This run uses the IHP SG13G2 PDK with a modified .lib file. The gates' delay, capacitance and power values were changed, so the results differ from those of the original IHP SG13G2. The other PDK files (.lef, .gds, wire RC) are unchanged.

**src/rtl/pico_decoder_fsm.sv**
```systemverilog
// ---------------------------------------------------------------------------
// pico_decoder_fsm
//
// Instruction decoder and control FSM for a small accumulator-style CPU.
// Decodes the opcode from program memory into a registered control word
// (ALUFunc, PCincr, imm, imm_or_sw, write). It stalls in LDWAIT while a LOAD
// waits for switch data, and locks up in HALT on an unimplemented opcode.
//
// Opcode map (zero-extended to OPW bits):
//   NOP=0  ADDI=1  ADD=2  MULI=3  LOAD=4   (anything else is illegal)
//
// Configuration macro:
//   PICO_MULI_EN  defined   -> MULI decodes like ADDI (immediate ALU op)
//                 undefined -> opcode 3 is illegal and drives the FSM to HALT
//
// Reset is synchronous and active-high. Every output comes from a flop, so
// there is no combinational path from any input to any output.
// ---------------------------------------------------------------------------
module pico_decoder_fsm #(
    parameter int OPW  = 3,   // opcode width, 3..8
    parameter int ALUW = 2,   // ALUFunc width, 2..OPW
    parameter int CNTW = 16   // stall counter width
) (
    input  logic            clk,
    input  logic            reset,
    input  logic [OPW-1:0]  opcode,
    input  logic            instr_valid,
    input  logic            sw_valid,
    output logic [ALUW-1:0] ALUFunc,
    output logic            PCincr,
    output logic            imm,
    output logic            imm_or_sw,
    output logic            write,
    output logic [1:0]      state,
    output logic            illegal,
    output logic [CNTW-1:0] stall_cnt
);

    // -----------------------------------------------------------------------
    // Types and constants
    // -----------------------------------------------------------------------
    typedef enum logic [1:0] {
        ST_RUN    = 2'b00,
        ST_LDWAIT = 2'b01,
        ST_HALT   = 2'b10
    } state_t;

    // One control word, kept together so every decision assigns all fields.
    typedef struct packed {
        logic write;
        logic imm;
        logic imm_or_sw;
        logic pcincr;
    } ctrl_t;

    localparam logic [OPW-1:0] OP_NOP  = OPW'(0);
    localparam logic [OPW-1:0] OP_ADDI = OPW'(1);
    localparam logic [OPW-1:0] OP_ADD  = OPW'(2);
`ifdef PICO_MULI_EN
    localparam logic [OPW-1:0] OP_MULI = OPW'(3);
`endif
    localparam logic [OPW-1:0] OP_LOAD = OPW'(4);

    // Plain sequential fetch, no register write.
    localparam ctrl_t CTRL_DEFAULT = '{write: 1'b0, imm: 1'b0, imm_or_sw: 1'b0, pcincr: 1'b1};
    // Register-register ALU op.
    localparam ctrl_t CTRL_ADD     = '{write: 1'b1, imm: 1'b0, imm_or_sw: 1'b0, pcincr: 1'b1};
    // ALU op with the immediate field as second operand.
    localparam ctrl_t CTRL_IMM     = '{write: 1'b1, imm: 1'b1, imm_or_sw: 1'b1, pcincr: 1'b1};
    // Load from the switches (imm path selected, switch data muxed in).
    localparam ctrl_t CTRL_LOAD    = '{write: 1'b1, imm: 1'b1, imm_or_sw: 1'b0, pcincr: 1'b1};
    // Freeze the PC and suppress writes: LDWAIT, HALT and reset all use this.
    localparam ctrl_t CTRL_STALL   = '{write: 1'b0, imm: 1'b0, imm_or_sw: 1'b0, pcincr: 1'b0};

    // -----------------------------------------------------------------------
    // Signals
    // -----------------------------------------------------------------------
    state_t          state_q, state_d;
    ctrl_t           ctrl_q,  ctrl_d;
    logic [ALUW-1:0] alu_q;
    logic            alu_load;
    logic            illegal_q, illegal_set;
    logic [CNTW-1:0] cnt_q;
    logic            cnt_inc;

    logic            is_nop;
    logic            is_add;
    logic            is_imm_alu;
    logic            is_load;

    // -----------------------------------------------------------------------
    // Opcode classification. Full-width compares, so any set bit above bit 2
    // makes the opcode fall through to illegal.
    // -----------------------------------------------------------------------
    assign is_nop  = (opcode == OP_NOP);
    assign is_add  = (opcode == OP_ADD);
    assign is_load = (opcode == OP_LOAD);
`ifdef PICO_MULI_EN
    assign is_imm_alu = (opcode == OP_ADDI) || (opcode == OP_MULI);
`else
    // Without the multiplier, opcode 3 is simply not recognised here.
    assign is_imm_alu = (opcode == OP_ADDI);
`endif

    // -----------------------------------------------------------------------
    // Next-state and next control word decision for the current cycle.
    // -----------------------------------------------------------------------
    // NOTE: every variable gets a default before the case statement, so no
    // path through the block can leave one unassigned and infer a latch.
    always_comb begin
        state_d     = state_q;
        ctrl_d      = CTRL_DEFAULT;
        alu_load    = 1'b0;
        illegal_set = 1'b0;
        cnt_inc     = 1'b0;

        unique case (state_q)
            ST_RUN: begin
                if (instr_valid) begin
                    // ALUFunc follows every valid opcode seen in RUN,
                    // legal or not; it is ignored unless write is set.
                    alu_load = 1'b1;
                    if (is_nop) begin
                        ctrl_d = CTRL_DEFAULT;
                    end else if (is_add) begin
                        ctrl_d = CTRL_ADD;
                    end else if (is_imm_alu) begin
                        ctrl_d = CTRL_IMM;
                    end else if (is_load) begin
                        if (sw_valid) begin
                            ctrl_d = CTRL_LOAD;
                        end else begin
                            ctrl_d  = CTRL_STALL;
                            state_d = ST_LDWAIT;
                        end
                    end else begin
                        ctrl_d      = CTRL_STALL;
                        illegal_set = 1'b1;
                        state_d     = ST_HALT;
                    end
                end
            end

            ST_LDWAIT: begin
                // The LOAD is still pending; opcode and instr_valid are
                // ignored, only the switch strobe matters.
                if (sw_valid) begin
                    ctrl_d  = CTRL_LOAD;
                    state_d = ST_RUN;
                end else begin
                    ctrl_d  = CTRL_STALL;
                    cnt_inc = 1'b1;
                end
            end

            ST_HALT: begin
                ctrl_d = CTRL_STALL;
            end

            default: begin
                // Unused encoding 11: lock up rather than run on garbage.
                ctrl_d  = CTRL_STALL;
                state_d = ST_HALT;
            end
        endcase
    end

    // -----------------------------------------------------------------------
    // State, control word, ALUFunc and sticky illegal flag registers.
    // -----------------------------------------------------------------------
    // NOTE: sequential state uses non-blocking assignments so every flop
    // samples the pre-edge values, independent of statement order.
    always_ff @(posedge clk) begin
        if (reset) begin
            state_q   <= ST_RUN;
            ctrl_q    <= CTRL_STALL;
            alu_q     <= '0;
            illegal_q <= 1'b0;
        end else begin
            state_q <= state_d;
            ctrl_q  <= ctrl_d;
            if (alu_load) begin
                alu_q <= opcode[ALUW-1:0];
            end
            if (illegal_set) begin
                illegal_q <= 1'b1;
            end
        end
    end

    // -----------------------------------------------------------------------
    // Saturating count of LDWAIT stall cycles since reset.
    // -----------------------------------------------------------------------
    always_ff @(posedge clk) begin
        if (reset) begin
            cnt_q <= '0;
        end else if (cnt_inc && (cnt_q != '1)) begin
            cnt_q <= cnt_q + CNTW'(1);
        end
    end

    // -----------------------------------------------------------------------
    // Outputs, straight from the flops.
    // -----------------------------------------------------------------------
    assign ALUFunc   = alu_q;
    assign PCincr    = ctrl_q.pcincr;
    assign imm       = ctrl_q.imm;
    assign imm_or_sw = ctrl_q.imm_or_sw;
    assign write     = ctrl_q.write;
    assign state     = state_q;
    assign illegal   = illegal_q;
    assign stall_cnt = cnt_q;

endmodule

```
**config.mk**
```make
export PLATFORM = ihp-sg13g2
export DESIGN_NAME = pico_decoder_fsm
export DESIGN_NICKNAME = d
export VERILOG_FILES = /design/src/rtl/pico_decoder_fsm.sv
export SDC_FILE = /design/constraint.sdc
export NUM_CORES = 1
export LEC_CHECK = 0
export ABC_AREA = 0
export BUFFER_PORTS_ARGS = -buffer_cell sg13g2_buf_2
export CAP_MARGIN = 20
export CORE_UTILIZATION = 50
export CTS_CLUSTER_DIAMETER = 100
export DETAILED_ROUTE_END_ITERATION = 16
export LIB_FILES = /design/modified/sg13g2_stdcell_typ_1p20V_25C.lib
export PLACE_DENSITY = 0.75
export SYNTH_ARGS = -nofsm -noshare
export SYNTH_HDL_FRONTEND = slang
export SYNTH_SLANG_ARGS = --single-unit
```
**constraint.sdc**
```tcl
create_clock -name clk -period 2.44 [get_ports clk]
set_clock_uncertainty 0.15 [all_clocks]
set_input_delay 0.122 -clock clk [delete_from_list [all_inputs] [get_ports clk]]
set_output_delay 0.122 -clock clk [all_outputs]
set_load 0.02 [all_outputs]
```
**ihp-sg13g2_excerpts/config.mk**
```make
# Excerpt of ihp-sg13g2/config.mk
# A value set with ?= is a default, which the design's own settings replace.
export DONT_USE_CELLS += \
sg13g2_lgcp_1 \
sg13g2_sighold \
sg13g2_slgcp_1 \
sg13g2_dfrbp_2
export CORE_MARGIN ?= 17.5
export PLACE_DENSITY ?= 0.65
export MIN_ROUTING_LAYER    ?= Metal2
export MAX_ROUTING_LAYER    ?= Metal5
```
**ihp-sg13g2_excerpts/tech.lef**
```lef
# Excerpt of ihp-sg13g2/lef/sg13g2_tech.lef
LAYER Metal2
  TYPE ROUTING ;
  DIRECTION VERTICAL ;
  PITCH 0.48 ;
  WIDTH 0.20 ;
END Metal2
LAYER Metal3
  TYPE ROUTING ;
  DIRECTION HORIZONTAL ;
  PITCH 0.42 ;
  WIDTH 0.20 ;
END Metal3
LAYER Metal4
  TYPE ROUTING ;
  DIRECTION VERTICAL ;
  PITCH 0.48 ;
  WIDTH 0.20 ;
END Metal4
LAYER Metal5
  TYPE ROUTING ;
  DIRECTION HORIZONTAL ;
  PITCH 0.42 ;
  WIDTH 0.20 ;
END Metal5
# Excerpt of ihp-sg13g2/lef/sg13g2_stdcell.lef
SITE CoreSite
  CLASS CORE ;
  SIZE 0.48 BY 3.78 ;
END CoreSite
```
**ihp-sg13g2_excerpts/setRC.tcl**
```tcl
# Excerpt of ihp-sg13g2/setRC.tcl
# kohm/um and pF/um, for estimates until the routed wires are extracted.
set_layer_rc -layer Metal2 -resistance 2.53519E-03 -capacitance 1.69121E-04
set_layer_rc -layer Metal3 -resistance 1.54329E-03 -capacitance 1.82832E-04
set_layer_rc -layer Metal4 -resistance 6.31424E-04 -capacitance 1.66454E-04
set_layer_rc -layer Metal5 -resistance 6.84051E-04 -capacitance 8.57431E-05
set_wire_rc -signal -resistance 2.07259E-03 -capacitance 1.73072E-04
set_wire_rc -clock -resistance 2.48603E-03 -capacitance 1.44812E-04
```
**ihp-sg13g2_excerpts/modified/cells.lib**
```liberty
/* Modified .lib (not the original IHP SG13G2 values) */
/* Excerpt of the modified library that the flow read. Cells: for some kinds of gate, the type with
   the most instances after synthesis of run 1. Some cells of the worst setup path after synthesis
   of run 1 are included. Some of that path's arcs have their delay table, with only the index
   points near the path's slews and loads. Of an arc's conditions, only those that set its delay on
   the path are kept. The other tables are samples, cut to their first index points. Other cells,
   attributes and tables are omitted. */
/* /design/modified/sg13g2_stdcell_typ_1p20V_25C.lib (modified) */
library (sg13g2_stdcell_typ_1p20V_25C) {
  delay_model : table_lookup;
  capacitive_load_unit (1,pf);
  leakage_power_unit : "1pW";
  time_unit : "1ns";
  voltage_unit : "1V";
  input_threshold_pct_fall : 50;
  input_threshold_pct_rise : 50;
  nom_voltage : 1.2;
  output_threshold_pct_fall : 50;
  output_threshold_pct_rise : 50;
  slew_lower_threshold_pct_fall : 20;
  slew_lower_threshold_pct_rise : 20;
  slew_upper_threshold_pct_fall : 80;
  slew_upper_threshold_pct_rise : 80;
  power_lut_template (POWER_7x7ds1) {
    variable_1 : input_transition_time;
    variable_2 : total_output_net_capacitance;
  }
  lu_table_template (TIMING_DELAY_7x7ds1) {
    variable_1 : input_net_transition;
    variable_2 : total_output_net_capacitance;
  }
  power_lut_template (passive_POWER_7x1ds1) {
    variable_1 : input_transition_time;
  }
  cell (sg13g2_a21oi_1) {
    area : 9.072;
    cell_leakage_power : 320.536;
    pin (Y) {
      direction : "output";
      function : "!((A1*A2)+B1)";
      timing () {
        related_pin : "A1";
        timing_sense : negative_unate;
        timing_type : combinational;
        cell_rise (TIMING_DELAY_7x7ds1) {
          index_1 ("0.0186, 0.0966, 0.174");
          index_2 ("0.001, 0.0234");
          values ( \
            "0.068958, 0.262693", \
            "0.106792, 0.310408", \
            "0.127503, 0.350524" \
          );
        }
      }
      internal_power () {
        related_pin : "B1";
        rise_power (POWER_7x7ds1) {
          index_1 ("0.0186, 0.0966");
          index_2 ("0.001, 0.0234, 0.039");
          values ( \
            "0.00138901, 0.00166615, 0.00164058", \
            "0.00135219, 0.00151201, 0.00154175" \
          );
        }
      }
    }
    pin (A1) {
      direction : "input";
      capacitance : 0.00415921;
    }
    pin (A2) {
      direction : "input";
      capacitance : 0.0042083;
    }
    pin (B1) {
      direction : "input";
      capacitance : 0.00397204;
    }
  }
  cell (sg13g2_and3_1) {
    area : 12.7008;
    cell_leakage_power : 357.855;
    pin (X) {
      direction : "output";
      function : "(A*B*C)";
      timing () {
        related_pin : "A";
        timing_sense : positive_unate;
        timing_type : combinational;
        cell_rise (TIMING_DELAY_7x7ds1) {
          index_1 ("0.0186, 0.0966");
          index_2 ("0.001, 0.0234, 0.039");
          values ( \
            "0.17171, 0.31612, 0.40009", \
            "0.232447, 0.377832, 0.462352" \
          );
        }
      }
    }
    pin (A) {
      direction : "input";
      capacitance : 0.00245965;
    }
    pin (B) {
      direction : "input";
      capacitance : 0.00243898;
    }
    pin (C) {
      direction : "input";
      capacitance : 0.00244681;
    }
  }
  cell (sg13g2_buf_1) {
    area : 7.2576;
    cell_leakage_power : 312.197;
    pin (X) {
      direction : "output";
      function : "A";
      timing () {
        related_pin : "A";
        timing_sense : positive_unate;
        timing_type : combinational;
        cell_rise (TIMING_DELAY_7x7ds1) {
          index_1 ("0.0186, 0.0966, 0.174");
          index_2 ("0.001, 0.0234");
          values ( \
            "0.0725633, 0.16836", \
            "0.121142, 0.217873", \
            "0.15153, 0.249337" \
          );
        }
      }
    }
    pin (A) {
      direction : "input";
      capacitance : 0.00219549;
    }
  }
  cell (sg13g2_dfrbpq_1) {
    area : 48.9888;
    cell_leakage_power : 944.455;
    pin (Q) {
      direction : "output";
      function : "IQ";
      timing () {
        related_pin : "CLK";
        timing_sense : non_unate;
        timing_type : rising_edge;
        cell_rise (TIMING_DELAY_7x7ds1) {
          index_1 ("0.0186, 0.0966, 0.174");
          index_2 ("0.039, 0.0648");
          values ( \
            "0.508554, 0.646545", \
            "0.582017, 0.71932", \
            "0.631048, 0.76833" \
          );
        }
      }
    }
    pin (CLK) {
      direction : "input";
      capacitance : 0.00276968;
      internal_power () {
        rise_power (passive_POWER_7x1ds1) {
          index_1 ("0.0186, 0.0966, 0.174");
          values ( \
            "0.00695948, 0.00671611, 0.00673275" \
          );
        }
      }
    }
    pin (D) {
      direction : "input";
      capacitance : 0.00141962;
    }
    pin (RESET_B) {
      direction : "input";
      capacitance : 0.00508666;
    }
    ff (IQ,IQN) {
      clear : "RESET_B'";
      clocked_on : "CLK";
      next_state : "D";
    }
  }
  cell (sg13g2_inv_1) {
    area : 5.4432;
    cell_leakage_power : 137.347;
    pin (Y) {
      direction : "output";
      function : "!(A)";
      timing () {
        related_pin : "A";
        timing_sense : negative_unate;
        timing_type : combinational;
        cell_rise (TIMING_DELAY_7x7ds1) {
          index_1 ("0.0186, 0.0966, 0.174");
          index_2 ("0.001, 0.0234");
          values ( \
            "0.0273511, 0.112913", \
            "0.0529784, 0.169414", \
            "0.0657809, 0.21417" \
          );
        }
      }
    }
    pin (A) {
      direction : "input";
      capacitance : 0.00355564;
    }
  }
  cell (sg13g2_mux2_1) {
    area : 18.144;
    cell_leakage_power : 630.628;
    pin (X) {
      direction : "output";
      function : "(!S*A0)+(S*A1)";
      timing () {
        related_pin : "S";
        timing_sense : negative_unate;
        timing_type : combinational;
        when : "(A0 * !A1)";
        cell_fall (TIMING_DELAY_7x7ds1) {
          index_1 ("0.0966, 0.174");
          index_2 ("0.001, 0.0234");
          values ( \
            "0.313025, 0.433155", \
            "0.351744, 0.471658" \
          );
        }
      }
    }
    pin (A0) {
      direction : "input";
      capacitance : 0.00308641;
    }
    pin (A1) {
      direction : "input";
      capacitance : 0.00320192;
    }
    pin (S) {
      direction : "input";
      capacitance : 0.00560584;
    }
  }
  cell (sg13g2_nand2_1) {
    area : 7.2576;
    cell_leakage_power : 212.863;
    pin (Y) {
      direction : "output";
      function : "!(A*B)";
    }
    pin (A) {
      direction : "input";
      capacitance : 0.00357855;
    }
    pin (B) {
      direction : "input";
      capacitance : 0.00369287;
    }
  }
  cell (sg13g2_nand3b_1) {
    area : 12.7008;
    pin (Y) {
      direction : "output";
      function : "!(!A_N*B*C)";
      timing () {
        related_pin : "A_N";
        timing_sense : positive_unate;
        timing_type : combinational;
        cell_rise (TIMING_DELAY_7x7ds1) {
          index_1 ("0.3294, 0.6408, 1.263");
          index_2 ("0.001, 0.0234");
          values ( \
            "0.246059, 0.364396", \
            "0.318095, 0.445178", \
            "0.416536, 0.564722" \
          );
        }
      }
    }
    pin (A_N) {
      direction : "input";
      capacitance : 0.00275597;
    }
    pin (B) {
      direction : "input";
      capacitance : 0.00368663;
    }
    pin (C) {
      direction : "input";
      capacitance : 0.0037074;
    }
  }
  cell (sg13g2_nand4_1) {
    area : 10.8864;
    pin (Y) {
      direction : "output";
      function : "!(A*B*C*D)";
      timing () {
        related_pin : "C";
        timing_sense : negative_unate;
        timing_type : combinational;
        cell_fall (TIMING_DELAY_7x7ds1) {
          index_1 ("0.0966, 0.174, 0.3294, 0.6408");
          index_2 ("0.001, 0.0234");
          values ( \
            "0.184518, 0.5053", \
            "0.216063, 0.551179", \
            "0.262657, 0.633584", \
            "0.325325, 0.774066" \
          );
        }
      }
    }
    pin (A) {
      direction : "input";
      capacitance : 0.00356008;
    }
    pin (B) {
      direction : "input";
      capacitance : 0.00373282;
    }
    pin (C) {
      direction : "input";
      capacitance : 0.00375605;
    }
    pin (D) {
      direction : "input";
      capacitance : 0.00371918;
    }
  }
  cell (sg13g2_nor2_1) {
    area : 7.2576;
    cell_leakage_power : 151.75;
    pin (Y) {
      direction : "output";
      function : "!(A+B)";
      internal_power () {
        related_pin : "B";
        rise_power (POWER_7x7ds1) {
          index_1 ("0.0186, 0.0966, 0.174");
          index_2 ("0.001, 0.0234");
          values ( \
            "0.00120234, 0.00142722", \
            "0.00115744, 0.00129088", \
            "0.00124038, 0.00127898" \
          );
        }
      }
    }
    pin (A) {
      direction : "input";
      capacitance : 0.00392248;
    }
    pin (B) {
      direction : "input";
      capacitance : 0.00376559;
    }
  }
  cell (sg13g2_nor4_2) {
    area : 21.7728;
    pin (Y) {
      direction : "output";
      function : "!(A+B+C+D)";
      timing () {
        related_pin : "D";
        timing_sense : negative_unate;
        timing_type : combinational;
        cell_rise (TIMING_DELAY_7x7ds1) {
          index_1 ("0.3294, 0.6408, 1.263");
          index_2 ("0.001, 0.0468");
          values ( \
            "0.133291, 0.463902", \
            "0.171084, 0.569889", \
            "0.226615, 0.726328" \
          );
        }
      }
    }
    pin (A) {
      direction : "input";
      capacitance : 0.00742896;
    }
    pin (B) {
      direction : "input";
      capacitance : 0.00737514;
    }
    pin (C) {
      direction : "input";
      capacitance : 0.00731696;
    }
    pin (D) {
      direction : "input";
      capacitance : 0.00713882;
    }
  }
  cell (sg13g2_o21ai_1) {
    area : 9.072;
    cell_leakage_power : 274.809;
    pin (Y) {
      direction : "output";
      function : "!((A1+A2)*B1)";
      timing () {
        related_pin : "A1";
        timing_sense : negative_unate;
        timing_type : combinational;
        cell_rise (TIMING_DELAY_7x7ds1) {
          index_1 ("0.0186, 0.0966, 0.174");
          index_2 ("0.001, 0.0234");
          values ( \
            "0.130341, 0.436073", \
            "0.185929, 0.499262", \
            "0.222074, 0.553342" \
          );
        }
      }
    }
    pin (A1) {
      direction : "input";
      capacitance : 0.00367499;
    }
    pin (A2) {
      direction : "input";
      capacitance : 0.00364125;
    }
    pin (B1) {
      direction : "input";
      capacitance : 0.0034985;
    }
  }
  cell (sg13g2_or2_1) {
    area : 9.072;
    cell_leakage_power : 324.004;
    pin (X) {
      direction : "output";
      function : "(A+B)";
      timing () {
        related_pin : "A";
        timing_sense : positive_unate;
        timing_type : combinational;
        cell_rise (TIMING_DELAY_7x7ds1) {
          index_1 ("0.0186, 0.0966, 0.174");
          index_2 ("0.001, 0.0234");
          values ( \
            "0.079477, 0.172501", \
            "0.131878, 0.225639", \
            "0.165671, 0.260658" \
          );
        }
      }
    }
    pin (A) {
      direction : "input";
      capacitance : 0.0033575;
    }
    pin (B) {
      direction : "input";
      capacitance : 0.00312408;
    }
  }
  cell (sg13g2_tiehi) {
    area : 7.2576;
    cell_leakage_power : 94.6477;
    pin (L_HI) {
      direction : "output";
      function : "1";
    }
  }
  cell (sg13g2_xor2_1) {
    area : 14.5152;
    cell_leakage_power : 373.33;
    pin (X) {
      direction : "output";
      function : "(A^B)";
      timing () {
        related_pin : "A";
        timing_sense : non_unate;
        timing_type : combinational;
        cell_rise (TIMING_DELAY_7x7ds1) {
          index_1 ("0.0186, 0.0966");
          index_2 ("0.001, 0.0234");
          values ( \
            "0.087502, 0.284094", \
            "0.130136, 0.333413" \
          );
        }
      }
    }
    pin (A) {
      direction : "input";
      capacitance : 0.0064347;
    }
    pin (B) {
      direction : "input";
      capacitance : 0.00575188;
    }
  }
}
```
Results with the modified .lib:
Word level (Yosys, flattened, before mapping):

Cells that the tools add are included.

* word-level logic and storage cells: 51
* output and inout bits: 25
* flip-flop bits (word level): 25

* bitwise logic cells: 1
* equality and inequality tests: 12
* multiplexer cells: 25
* reductions and logical operators: 4
* $add $sub $neg: 1

Operator list (count)
* 4-bit two-way mux: 6
* 16-bit by 1-bit adder with 16-bit output, second input constant: 1
* 16-bit inequality test, second input constant: 1
* 2-bit two-way mux: 7
* 1-bit two-way mux: 10
* 2-bit inequality test, second input constant: 5
* 4-bit case mux with 2 select lines: 1
* 7-bit AND reduction: 1
* 2-bit case mux with 3 select lines: 1
* 3-bit by 1-bit equality test with 1-bit output, second input constant: 1
* 3-bit by 2-bit equality test with 1-bit output, second input constant: 1
* 3-bit equality test, second input constant: 1
* 3-bit logical NOT: 1
* 3-bit inequality test, second input constant: 1
* 2-bit by 1-bit equality test with 1-bit output, second input constant: 1
* 2-bit equality test, second input constant: 1
* 2-bit logical NOT: 1
* 1-bit logical AND: 1
* 1-bit NOT: 1

Logic depth before layout (Yosys ltp):

Gate-level depths: netlist of run 1.

* depth after elaboration: 7
* depth in mapped cells: 6

Least setup slack after synthesis of run 1:

No wires, ideal clock.

* path kind: flip-flop to flip-flop
* from: register cnt_q[13] (netlist: stall_cnt[13])
* to: register cnt_q[6] (netlist: stall_cnt[6])
* clock period less this slack: 2.392 ns
* required time: 2.038 ns
* setup slack: 0.048 ns
* library setup time: 0.252 ns
* arrival time: 1.990 ns
* cell stages (with the launch flop): 5
* cell sequence: dfrbpq_1 -> nand4_1 -> nor4_2 -> nand3b_1 -> mux2_1

* word-level cells in the longest chain between the ends: 2

RTL lines
* start, declared: line 83 `logic [CNTW-1:0] cnt_q;`
* start signal, assigned: line 198 `cnt_q <= cnt_q + CNTW'(1);`
* 16-bit inequality test: line 197 `end else if (cnt_inc && (cnt_q != '1)) begin`
* 1-bit logical AND: line 197

Every way passes these cells.
A chain may end at the register's enable or synchronous reset.

Worst setup path after layout of run 1:

* from: register cnt_q[2] (netlist: stall_cnt[2])
* to: register cnt_q[12] (netlist: stall_cnt[12])

* word-level cells in the longest chain between the ends: 2
* elaborated cells between the ends (all ways): 3

RTL lines
* branches (longest 2 deep; another with 16-bit by 1-bit adder with 16-bit output)

Parallel ways; which one is timed is not known.

Cells and area after synthesis of run 1, for the excerpt's cell types:

Cells by type
* dfrbpq_1: count 25, area 1224.7 um2
* a21oi_1: count 20, area 181.4 um2
* nor2_1: count 12, area 87.1 um2
* nand2_1: count 10, area 72.6 um2
* o21ai_1: count 7, area 63.5 um2
* inv_1: count 7, area 38.1 um2
* and3_1: count 4, area 50.8 um2
* nand4_1: count 4, area 43.5 um2
* buf_1: count 4, area 29.0 um2
* mux2_1: count 3, area 54.4 um2
* or2_1: count 3, area 27.2 um2
* nor4_2: count 1, area 21.8 um2
* xor2_1: count 1, area 14.5 um2
* nand3b_1: count 1, area 12.7 um2
* tiehi: count 1, area 7.3 um2
* types not in the excerpt (14): count 45, area 471.7 um2
* all cells: count 148, area 2400.5 um2

Cell delays on the worst setup path before layout of run 1:

No wires, ideal clock.

* path kind: flip-flop to flip-flop
* launch clock arrival: 0.0000 ns

Arc by arc
* dfrbpq_1: arc CLK -> Q, edge in and out rise -> rise, input slew 0.0000 ns, output load 0.0399 pF, arc delay 0.4961 ns
* nand4_1: arc C -> Y, edge in and out rise -> fall, input slew 0.3252 ns, output load 0.0178 pF, arc delay 0.5391 ns
* nor4_2: arc D -> Y, edge in and out fall -> rise, input slew 0.4454 ns, output load 0.0260 pF, arc delay 0.3413 ns
* nand3b_1: arc A_N -> Y, edge in and out rise -> rise, input slew 0.3311 ns, output load 0.0057 pF, arc delay 0.2711 ns
* mux2_1: arc S -> X, edge in and out rise -> fall, input slew 0.1506 ns, output load 0.0014 pF, arc delay 0.3424 ns

* arrival time: 1.9899 ns
* required time: 2.0378 ns
* setup slack: 0.0478 ns

Results with the modified .lib:
==> reports/qor.txt, run 1 <==
status: complete, no violations
worst reg2reg path depth: 5
top_reg_cell synth: dfrbpq_1
initial antenna violation count: 0
Cell Area, Synth: 0.00240 mm²
area occupied by multi-input gates: 0.00109 mm²
Pins Over Slew Limit: 0
Max-cap violations: 0
worst reg2reg setup slack: 0.18 ns
min-delay src: opcode[0]
crit start category: flop
Via Count: 1,232
Global Route Usage Sum: 6.17%
Critical Path RT: 2.39 ns
share of cells above drive strength 1: 20.4%
pins over their fanout limit: 0
Post-synth top cells: dfrbpq_1 (25), a21oi_1 (20), nor2_1 (12)
fillers: 221
DRC Markers: 0
Critical Path End Type: flop
grt Metal3 use: 9.42%
# diodes: 0
Num CTS Buffers: 5
Clock Sinks: 25
Worst Path Arrival: 2.21 ns
crit-path max FO: 5
Setup TNS Final: 0 ns
FF-to-FF End: stall_cnt[12]
Synth Register Bits: 25
Die Span Y: 104 µm
drt via density: 5.48
Post-DP HPWL: 3.58 mm
post-synth top area cell: dfrbpq_1
Hold Vio Cnt, Final: 0
largest net degree at the start of global routing: 9
Pwr per Cell Area: 171 mW/mm²
chip width: 104 µm
GPL Wtd Cong: 0.474
synth warn: 1
Mapped Cells: 148
fmax: 442 MHz
DRT antenna net count: 0
FF/Latch Area: 0.00122 mm²
synth top area cells: dfrbpq_1 (51%), a21oi_1 (7.6%), nor3_1 (3.8%), nor2_1 (3.6%), nand2_1 (3.0%)
initial core utilization: 54.4%
unrepaired setup endpoints after global routing: false
vias in the first global route: 1,284
clock buffer depth: 2
first-pass GRT wire length: 7.52 mm
layout net count: 231
Total Die Area: 0.0109 mm²
critical path class: reg2reg
Avg WL per Cell: 20.3 µm
worst hold path cell count: 3
total grt overflow: 0
row cnt: 17
Slew HR: 85.5%
Metal4 usage: 0.134%
busiest grt layer: Metal2
clock-pin slew on the worst setup and hold paths: 0.12 ns
CP max stage delay: 0.45 ns
sequential fraction of the synthesis area: 51.0%
Crit-path slowest cell: dfrbpq_1
Iteration-0 DRC Markers: 75
Mean Syn Cell Area: 16.2 µm²
Min Hold Slack: 0.0699 ns
P&R area growth vs syn: 26.9%
drt first pass iters: 4
peak supply drop: 1.51 mV
Worst Hold Class: in2reg
worst r2r src: stall_cnt[2]
Hold Path End: ALUFunc[0]
Metal2 Use GR: 16.0%
Yosys cell types: 29
boundary pin count: 32
core area: 0.00441 mm²
worst skew pair latency: 0.32 ns
actual slew at the worst max-slew pin: 0.364 ns
Final Cycle Share: 92.6%
top-area cell type share of the netlist area: 51.0%
min Tclk post-route: 2.26 ns
routed wire length: 4.56 mm
CTS Root Cell: buf_2
Port-buffer cells: 31
CTS tree: built
H-tree Lvls: 2
Setup-failing EPs final: 0
crit path cell chain: and2_2 -> nand4_1 -> buf_1 -> nor3_1 -> mux2_1
most frequent cell after synthesis: dfrbpq_1
LEAKAGE: 185 nW
# Taps: 0
-- kinds of logic (layout without fill, tap and decap cells) --
| group | count (synthesis) | after routing | share of synthesized area (%) |
|---|---|---|---|
| AO/OA/AOI/OAI | 30 | 30 | 11.9 |
| XOR/XNOR | 1 | 1 | 0.605 |
| buffers and inverters | 13 | 66 | 3.78 |
| flip-flops | 25 | 25 | 51.0 |
| multiplexers | 3 | 3 | 2.27 |
| other | 1 | 25 | 0.302 |
| AND/OR/NAND/NOR | 75 | 75 | 30.1 |
-- worst max path at each step --
stage | slack, ns | cells past startpoint | from | to
after floorplan | 0.05 | 4 | stall_cnt[13] | stall_cnt[6]
after global placement | 0.24 | 4 | stall_cnt[5] | stall_cnt[11]
after CTS | 0.07 | 5 | stall_cnt[2] | stall_cnt[9]
after global routing | 0.005 | 5 | stall_cnt[2] | stall_cnt[9]
final | 0.18 | 5 | stall_cnt[2] | stall_cnt[12]
after detailed placement | 0.17 | 4 | stall_cnt[5] | stall_cnt[11]
-- stage by stage --
stage | utilization, % | cells | setup WS [ns] | instance area, µm² | power [mW]
2_1_floorplan | - | 172 | 0.0478 | 2570 | 0.385
3_3_place_gp | 65.7 | 210 | 0.243 | 2900 | 0.399
3_5_place_dp | 65.7 | 210 | 0.168 | 2900 | 0.401
4_1_cts | 67.7 | 219 | 0.0749 | 2990 | 0.524
5_1_grt | 69.1 | 225 | 0.00531 | 3050 | 0.549
6_report | 69.1 | 225 | 0.180 | 3050 | 0.522
-- power breakdown --
group	switching (mW)	internal (mW)	total (mW)
Clock	0.0865	0.0435	0.130
Combinational	0.0314	0.0101	0.0416
Sequential	0.00199	0.348	0.350
-- registers in the layout, summed over array words and instances (netlist names) --
| name | flops |
|---|---|
| ALUFunc | 2 |
| imm | 1 |
| PCincr | 1 |
| illegal | 1 |
| imm_or_sw | 1 |
| write | 1 |
| state | 2 |
| stall_cnt | 16 |
-- routing by layer --
layer   routed length (µm)  part of all wire, %  vias to the layer above
Metal5                   0                    0                        -
Metal4                 143                  3.1                        0
Metal3                1930                   42                       26
Metal2                2490                   55                      535
Metal1                   -                    -                      671
-- final cells by class --
cell class,instances,share of cell area (%)
flip-flops and latches,25,40.2
multi-input cells,109,35.9
repair buffers,51,14.4
tie cells,25,5.96
clock buffers,8,2.38
inverters,7,1.25
-- what timing repair did --
action                                  4_1_cts  5_1_grt
gates resized for setup                       0        3
hold buffers                                  1        0
hold endpoints to repair                      2        0
setup buffers                                 0        6
endpoints found under the setup margin        0       11
-- critical path: cells and delay by family (launching register included) --
kind | cells | cell delay [ns]
and+or+nand+nor | 3 | 0.84
DFF | 1 | 0.45
muxes | 1 | 0.36
buffers and inverters | 1 | 0.23
-- cells in the final DEF, fill, tap and decap left out, drive strengths merged, types with 6 or more instances in the layout --
cell type  synthesis  final
inv                7      7
nand2             10     10
dfrbpq            25     25
tiehi              1     25
nor3              10     10
a21oi             20     20
o21ai              7      7
nor2b              6      6
nand3              6      6
nor2              12     12
buf                6     58
(Power assumes the default switching activity.)
==> inputs of run 2 (changes only) <==
Settings changed: PLACE_DENSITY 0.75 to 0.78.
Results with the modified .lib:
==> run 2 against run 1 <==
  * Flip-flop and latch count did not move
  * Global-route usage is 0.058 points higher
  * Critical path depth is 1 higher
  * First-iteration DRC count rose by 11%
  * Design area is 1.1% lower
  * Sequential share of layout area grew 0.52 points
==> reports/qor.txt, run 2 (synthesized netlist as in run 1, its figures left out) <==
status: complete, no violations (unchanged)
FF-to-FF End: stall_cnt[1] (was stall_cnt[12])
# Taps: 0 (unchanged)
Hold Path End: write (was ALUFunc[0])
drt via density: 5.59 (was 5.48)
worst r2r src: stall_cnt[5] (was stall_cnt[2])
Top delay family on crit path: flip-flops (was simple AND/OR/NAND/NOR gates)
Place WS: 0.134 ns (was 0.168 ns)
core area: 0.00441 mm² (unchanged)
NetSw: 0.122 mW (was 0.120 mW)
Global Route Usage Sum: 6.23% (was 6.17%)
layout net count: 227 (was 231)
number of hold buffers added after CTS: 0 (was 1)
boundary pin count: 32 (unchanged)
fmax: 437 MHz (was 442 MHz)
Avg WL per Cell: 20.9 µm (was 20.3 µm)
Min Hold Slack: 0.0434 ns (was 0.0699 ns)
Critical Path End Type: flop (unchanged)
# diodes: 0 (unchanged)
vias in the first global route: 1,233 (was 1,284)
chip width: 104 µm (unchanged)
Switching Fraction: 23.3% (was 23.0%)
final instance area: 0.00301 mm² (was 0.00305 mm²)
commonest non-fill, non-tap cell in the layout: buf_2 (unchanged)
Buf/Inv on CP: 2 (was 1)
peak supply drop: 1.52 mV (was 1.51 mV)
Flop pwr share: 67.0% (was 67.1%)
LEAKAGE: 184 nW (was 185 nW)
Die Span Y: 104 µm (unchanged)
critical path class: reg2reg (unchanged)
max reg flops: 16 (unchanged)
CP max stage delay: 0.57 ns (was 0.45 ns)
area occupied by multi-input gates: 0.00109 mm² (unchanged)
DRC Markers: 0 (unchanged)
worst skew pair latency: 0.33 ns (was 0.32 ns)
crit-path max FO: 7 (was 5)
most frequent cells in the layout: buf_2 (41), tiehi (25), dfrbpq_1 (24) (was buf_2 (40), dfrbpq_1 (25), tiehi (25))
initial core utilization: 54.4% (unchanged)
Slew HR: 85.6% (was 85.5%)
Clock Sinks: 25 (unchanged)
Worst Path Arrival: 2.22 ns (was 2.21 ns)
P&R area growth vs syn: 25.5% (was 26.9%)
Via Count: 1,235 (was 1,232)
Crit-path slowest cell: dfrbpq_1 (unchanged)
power share of the combinational group: 7.7% (was 8.0%)
row cnt: 17 (unchanged)
FF/Latch Area: 0.00123 mm² (was 0.00122 mm²)
Setup-failing EPs final: 0 (unchanged)
fillers: 221 (unchanged)
H-tree Lvls: 2 (unchanged)
actual slew at the worst max-slew pin: 0.360 ns (was 0.364 ns)
Worst Hold Class: in2reg (unchanged)
crit path cell chain: nand3_1 -> buf_2 -> nor4_2 -> buf_1 -> a21oi_1 -> a21oi_1 (was and2_2 -> nand4_1 -> buf_1 -> nor3_1 -> mux2_1)
Max-cap violations: 0 (unchanged)
min-delay src: reset (was opcode[0])
routed wire length: 4.63 mm (was 4.56 mm)
CTS Root Cell: buf_2 (unchanged)
drt first pass iters: 4 (unchanged)
Critical Path RT: 2.37 ns (was 2.39 ns)
worst hold path cell count: 3 (unchanged)
clock power share: 25.3% (was 24.9%)
worst reg2reg path depth: 6 (was 5)
DRT antenna net count: 0 (unchanged)
Hold Vio Cnt, Final: 0 (unchanged)
Final Cycle Share: 93.9% (was 92.6%)
total grt overflow: 0 (unchanged)
Placement Cell Area: 0.00290 mm² (about the same)
pins over their fanout limit: 0 (unchanged)
Power Internal: 0.401 mW (about the same)
crit start category: flop (unchanged)
clock buffer depth: 2 (unchanged)
Iteration-0 DRC Markers: 83 (was 75)
largest net degree at the start of global routing: 9 (unchanged)
worst reg2reg setup slack: 0.15 ns (was 0.18 ns)
Total Die Area: 0.0109 mm² (unchanged)
initial antenna violation count: 0 (unchanged)
share of cells above drive strength 1: 21.7% (was 20.4%)
Port-buffer cells: 31 (unchanged)
GPL Wtd Cong: 0.473 (was 0.474)
clock-pin slew on the worst setup and hold paths: 0.12 ns (about the same)
Num CTS Buffers: 5 (unchanged)
Post-DP HPWL: 3.61 mm (was 3.58 mm)
min Tclk post-route: 2.29 ns (was 2.26 ns)
first-pass GRT wire length: 7.45 mm (was 7.52 mm)
Pins Over Slew Limit: 0 (unchanged)
final worst-path setup slack: 0.149 ns (was 0.180 ns)
CTS tree: built (unchanged)
most used cell, CP: a21oi_1
Pwr per Cell Area: 174 mW/mm² (was 171 mW/mm²)
run 2: repair_timing:
item / 4_1_cts / 5_1_grt
gates resized for setup: 0 / 4
setup endpoints to repair: 0 / 13
setup buffers: 0 / 2
run 2: final cells by class:
type | count | share of cell area (%)
clock buffer | 8 | 2.41
inverter | 7 | 1.27
multi-input combinational | 109 | 36.3
sequential | 25 | 40.7
tie | 25 | 6.02
timing repair buffer | 47 | 13.3
run 2: worst max-delay path by stage:
stage / startpoint / end / slack (ns) / cells past startpoint
after global routing: stall_cnt[5] / stall_cnt[1] / -0.008 / 6
after global placement: stall_cnt[5] / stall_cnt[11] / 0.22 / 4
after CTS: stall_cnt[1] / stall_cnt[6] / 0.08 / 4
after detailed placement: stall_cnt[5] / stall_cnt[11] / 0.13 / 4
after floorplan: stall_cnt[13] / stall_cnt[6] / 0.05 / 4
final: stall_cnt[5] / stall_cnt[1] / 0.15 / 6
run 2: power groups by stage:
stage	registers, mW	logic [mW]	clock network (mW)
after floorplan	0.364	0.0210	0
after global placement	0.360	0.0389	0
after detailed placement	0.361	0.0399	0
after CTS	0.350	0.0400	0.136
after global routing	0.350	0.0457	0.152
final	0.350	0.0404	0.132
run 2: layer usage:
metal	vias up	track usage (%)	wire length, µm
Metal1	662	-	-
Metal3	22	8.85	1870
Metal5	-	0	0
Metal4	0	0.224	160
Metal2	551	16.9	2600
run 2: tightest hold or removal path, delay by kind of cell:
family | cells | cell delay, ns
simple gates | 1 | 0.07
buf+inv | 1 | 0.11
compound gates | 1 | 0.16
run 2: metrics by stage:
| step | util [%] | instances | power (mW) | setup TNS, ns |
|---|---|---|---|---|
| 2_1_floorplan | - | 172 | 0.385 | 0 |
| 3_3_place_gp | 65.9 | 211 | 0.399 | 0 |
| 3_5_place_dp | 65.9 | 211 | 0.401 | 0 |
| 4_1_cts | 67.5 | 219 | 0.526 | 0 |
| 5_1_grt | 68.3 | 221 | 0.548 | -0.00828 |
| 6_report | 68.3 | 221 | 0.523 | 0 |
==> inputs of run 3 (changes only) <==
Settings changed: PLACE_DENSITY 0.78 to 0.8.
Results with the modified .lib:
==> run 3 against run 2 <==
  * Critical path depth unchanged
  * Global-route usage down 0.21 points
  * Die area unchanged
  * Combinational power grew 1%
  * Clock-buffer cell count unchanged
  * Largest cell class unchanged
  * Largest power group unchanged
  * Highest routed layer is now Metal5
==> reports/qor.txt, run 3 (synthesized netlist as in run 1, its figures left out) <==
Pwr per Cell Area: 173 mW/mm² (was 174 mW/mm²)
peak supply drop: 2.17 mV (was 1.52 mV)
vias in the first global route: 1,228 (was 1,233)
Critical Path RT: 2.35 ns (was 2.37 ns)
min Tclk post-route: 2.32 ns (was 2.29 ns)
clock-pin slew on the worst setup and hold paths: 0.12 ns (about the same)
fmax: 431 MHz (was 437 MHz)
actual slew at the worst max-slew pin: 0.356 ns (was 0.360 ns)
core area: 0.00441 mm² (unchanged)
crit start category: flop (unchanged)
initial core utilization: 54.4% (unchanged)
Worst Path Arrival: 2.23 ns (was 2.22 ns)
P&R area growth vs syn: 25.5% (unchanged)
GPL Wtd Cong: 0.473 (about the same)
grt Metal3 use: 9.65% (was 8.85%)
most frequent cells in the layout: buf_2 (41), tiehi (25), dfrbpq_1 (24) (unchanged)
critical path class: reg2reg (unchanged)
Slew HR: 85.8% (was 85.6%)
clock buffer depth: 2 (unchanged)
row cnt: 17 (unchanged)
placed cells: 209 (was 211)
crit-path max FO: 7 (unchanged)
worst skew pair latency: 0.33 ns (about the same)
Critical Path End Type: flop (unchanged)
# diodes: 0 (unchanged)
pins over their fanout limit: 0 (unchanged)
Worst Hold Class: in2reg (unchanged)
drt first pass iters: 4 (unchanged)
Post-DP HPWL: 3.50 mm (was 3.61 mm)
drt via density: 5.58 (was 5.59)
layout net count: 227 (unchanged)
CTS Root Cell: buf_2 (unchanged)
total grt overflow: 0 (unchanged)
Hold Vio Cnt, Final: 0 (unchanged)
status: complete, no violations (unchanged)
Metal2 Use GR: 14.9% (was 16.9%)
routed wire length: 4.64 mm (was 4.63 mm)
# Taps: 0 (unchanged)
Max-cap violations: 0 (unchanged)
Clock Sinks: 25 (unchanged)
Metal4 usage: 0.179% (was 0.224%)
final core occ: 68.3% (unchanged)
Port-buffer cells: 31 (unchanged)
final instance area: 0.00301 mm² (unchanged)
Via Count: 1,234 (was 1,235)
Iteration-0 DRC Markers: 74 (was 83)
Setup-failing EPs final: 0 (unchanged)
busiest grt layer: Metal2 (unchanged)
Num CTS Buffers: 5 (unchanged)
commonest non-fill, non-tap cell in the layout: buf_2 (unchanged)
LEAKAGE: 187 nW (was 184 nW)
DRC Markers: 0 (unchanged)
first-pass GRT wire length: 7.26 mm (was 7.45 mm)
Pins Over Slew Limit: 0 (unchanged)
Post-Layout Cell Count: 221 (unchanged)
initial antenna violation count: 0 (unchanged)
Global Route Usage Sum: 6.02% (was 6.23%)
Die Span Y: 104 µm (unchanged)
DRT antenna net count: 0 (unchanged)
chip width: 104 µm (unchanged)
CTS tree: built (unchanged)
Placement Cell Area: 0.00289 mm² (was 0.00290 mm²)
H-tree Lvls: 2 (unchanged)
share of cells above drive strength 1: 21.7% (unchanged)
max reg flops: 16 (unchanged)
Total Die Area: 0.0109 mm² (unchanged)
Final Cycle Share: 95.1% (was 93.9%)
fillers: 219 (was 221)
largest net degree at the start of global routing: 9 (unchanged)
Avg WL per Cell: 21.0 µm (was 20.9 µm)
boundary pin count: 32 (unchanged)
run 3: cell counts in the layout (fill, tap and decap cells not counted):
No cell type changed its count.
run 3: path summary, 6_finish.rpt:
kind                                   start      endpoint  slack [ns]  depth (start not counted)
worst max register to register  stall_cnt[5]  stall_cnt[1]        0.12                          6
worst max-delay path            stall_cnt[5]  stall_cnt[1]        0.12                          6
worst min-delay path               opcode[1]    ALUFunc[1]        0.05                          3
worst min register to register       illegal       illegal        0.44                          2
run 3: area by class of cell:
cell class                 count  area, µm²  share of cell area [%]
sequential                    25       1230                    40.7
multi-input combinational    109       1090                    36.3
timing repair buffer          47        401                    13.3
tie                           25        181                    6.02
clock buffer                   8       72.6                    2.41
inverter                       7       38.1                    1.27
run 3: metal layers:
metal   routed length (µm)  part of all wire (%)  vias up
Metal5                   6                  0.13        -
Metal3                1890                    41       26
Metal4                 119                   2.6        2
Metal1                   -                     -      663
Metal2                2630                    57      543
run 3: stage by stage:
step | setup slack (ns) | power (mW) | hold WS (ns) | TNS, ns
6_report | 0.119 | 0.520 | 0.0504 | 0
3_5_place_dp | 0.0995 | 0.400 | 0.391 | 0
3_3_place_gp | 0.207 | 0.399 | 0.382 | 0
5_1_grt | -0.0607 | 0.547 | 0.0423 | -0.0795
4_1_cts | 0.0318 | 0.523 | 0.0387 | 0
2_1_floorplan | 0.0478 | 0.385 | 0.182 | 0
run 3: repair_timing:
action,in CTS,in global routing
resized for setup,0,4
endpoints found under the hold margin,0,0
setup endpoints to repair,0,13
setup buffers,0,4
hold buffers,0,0
run 3: power breakdown:
group          switching [mW]  internal (mW)
Sequential            0.00217          0.348
Combinational          0.0314        0.00953
Clock                  0.0854         0.0434
run 3: worst max-delay path, stage by stage, from the launching register on:
cell	delay (ns)
dfrbpq_1	0.57
nand3_1	0.25
buf_2	0.21
nor4_2	0.18
buf_1	0.28
a21oi_1	0.23
a21oi_1	0.18
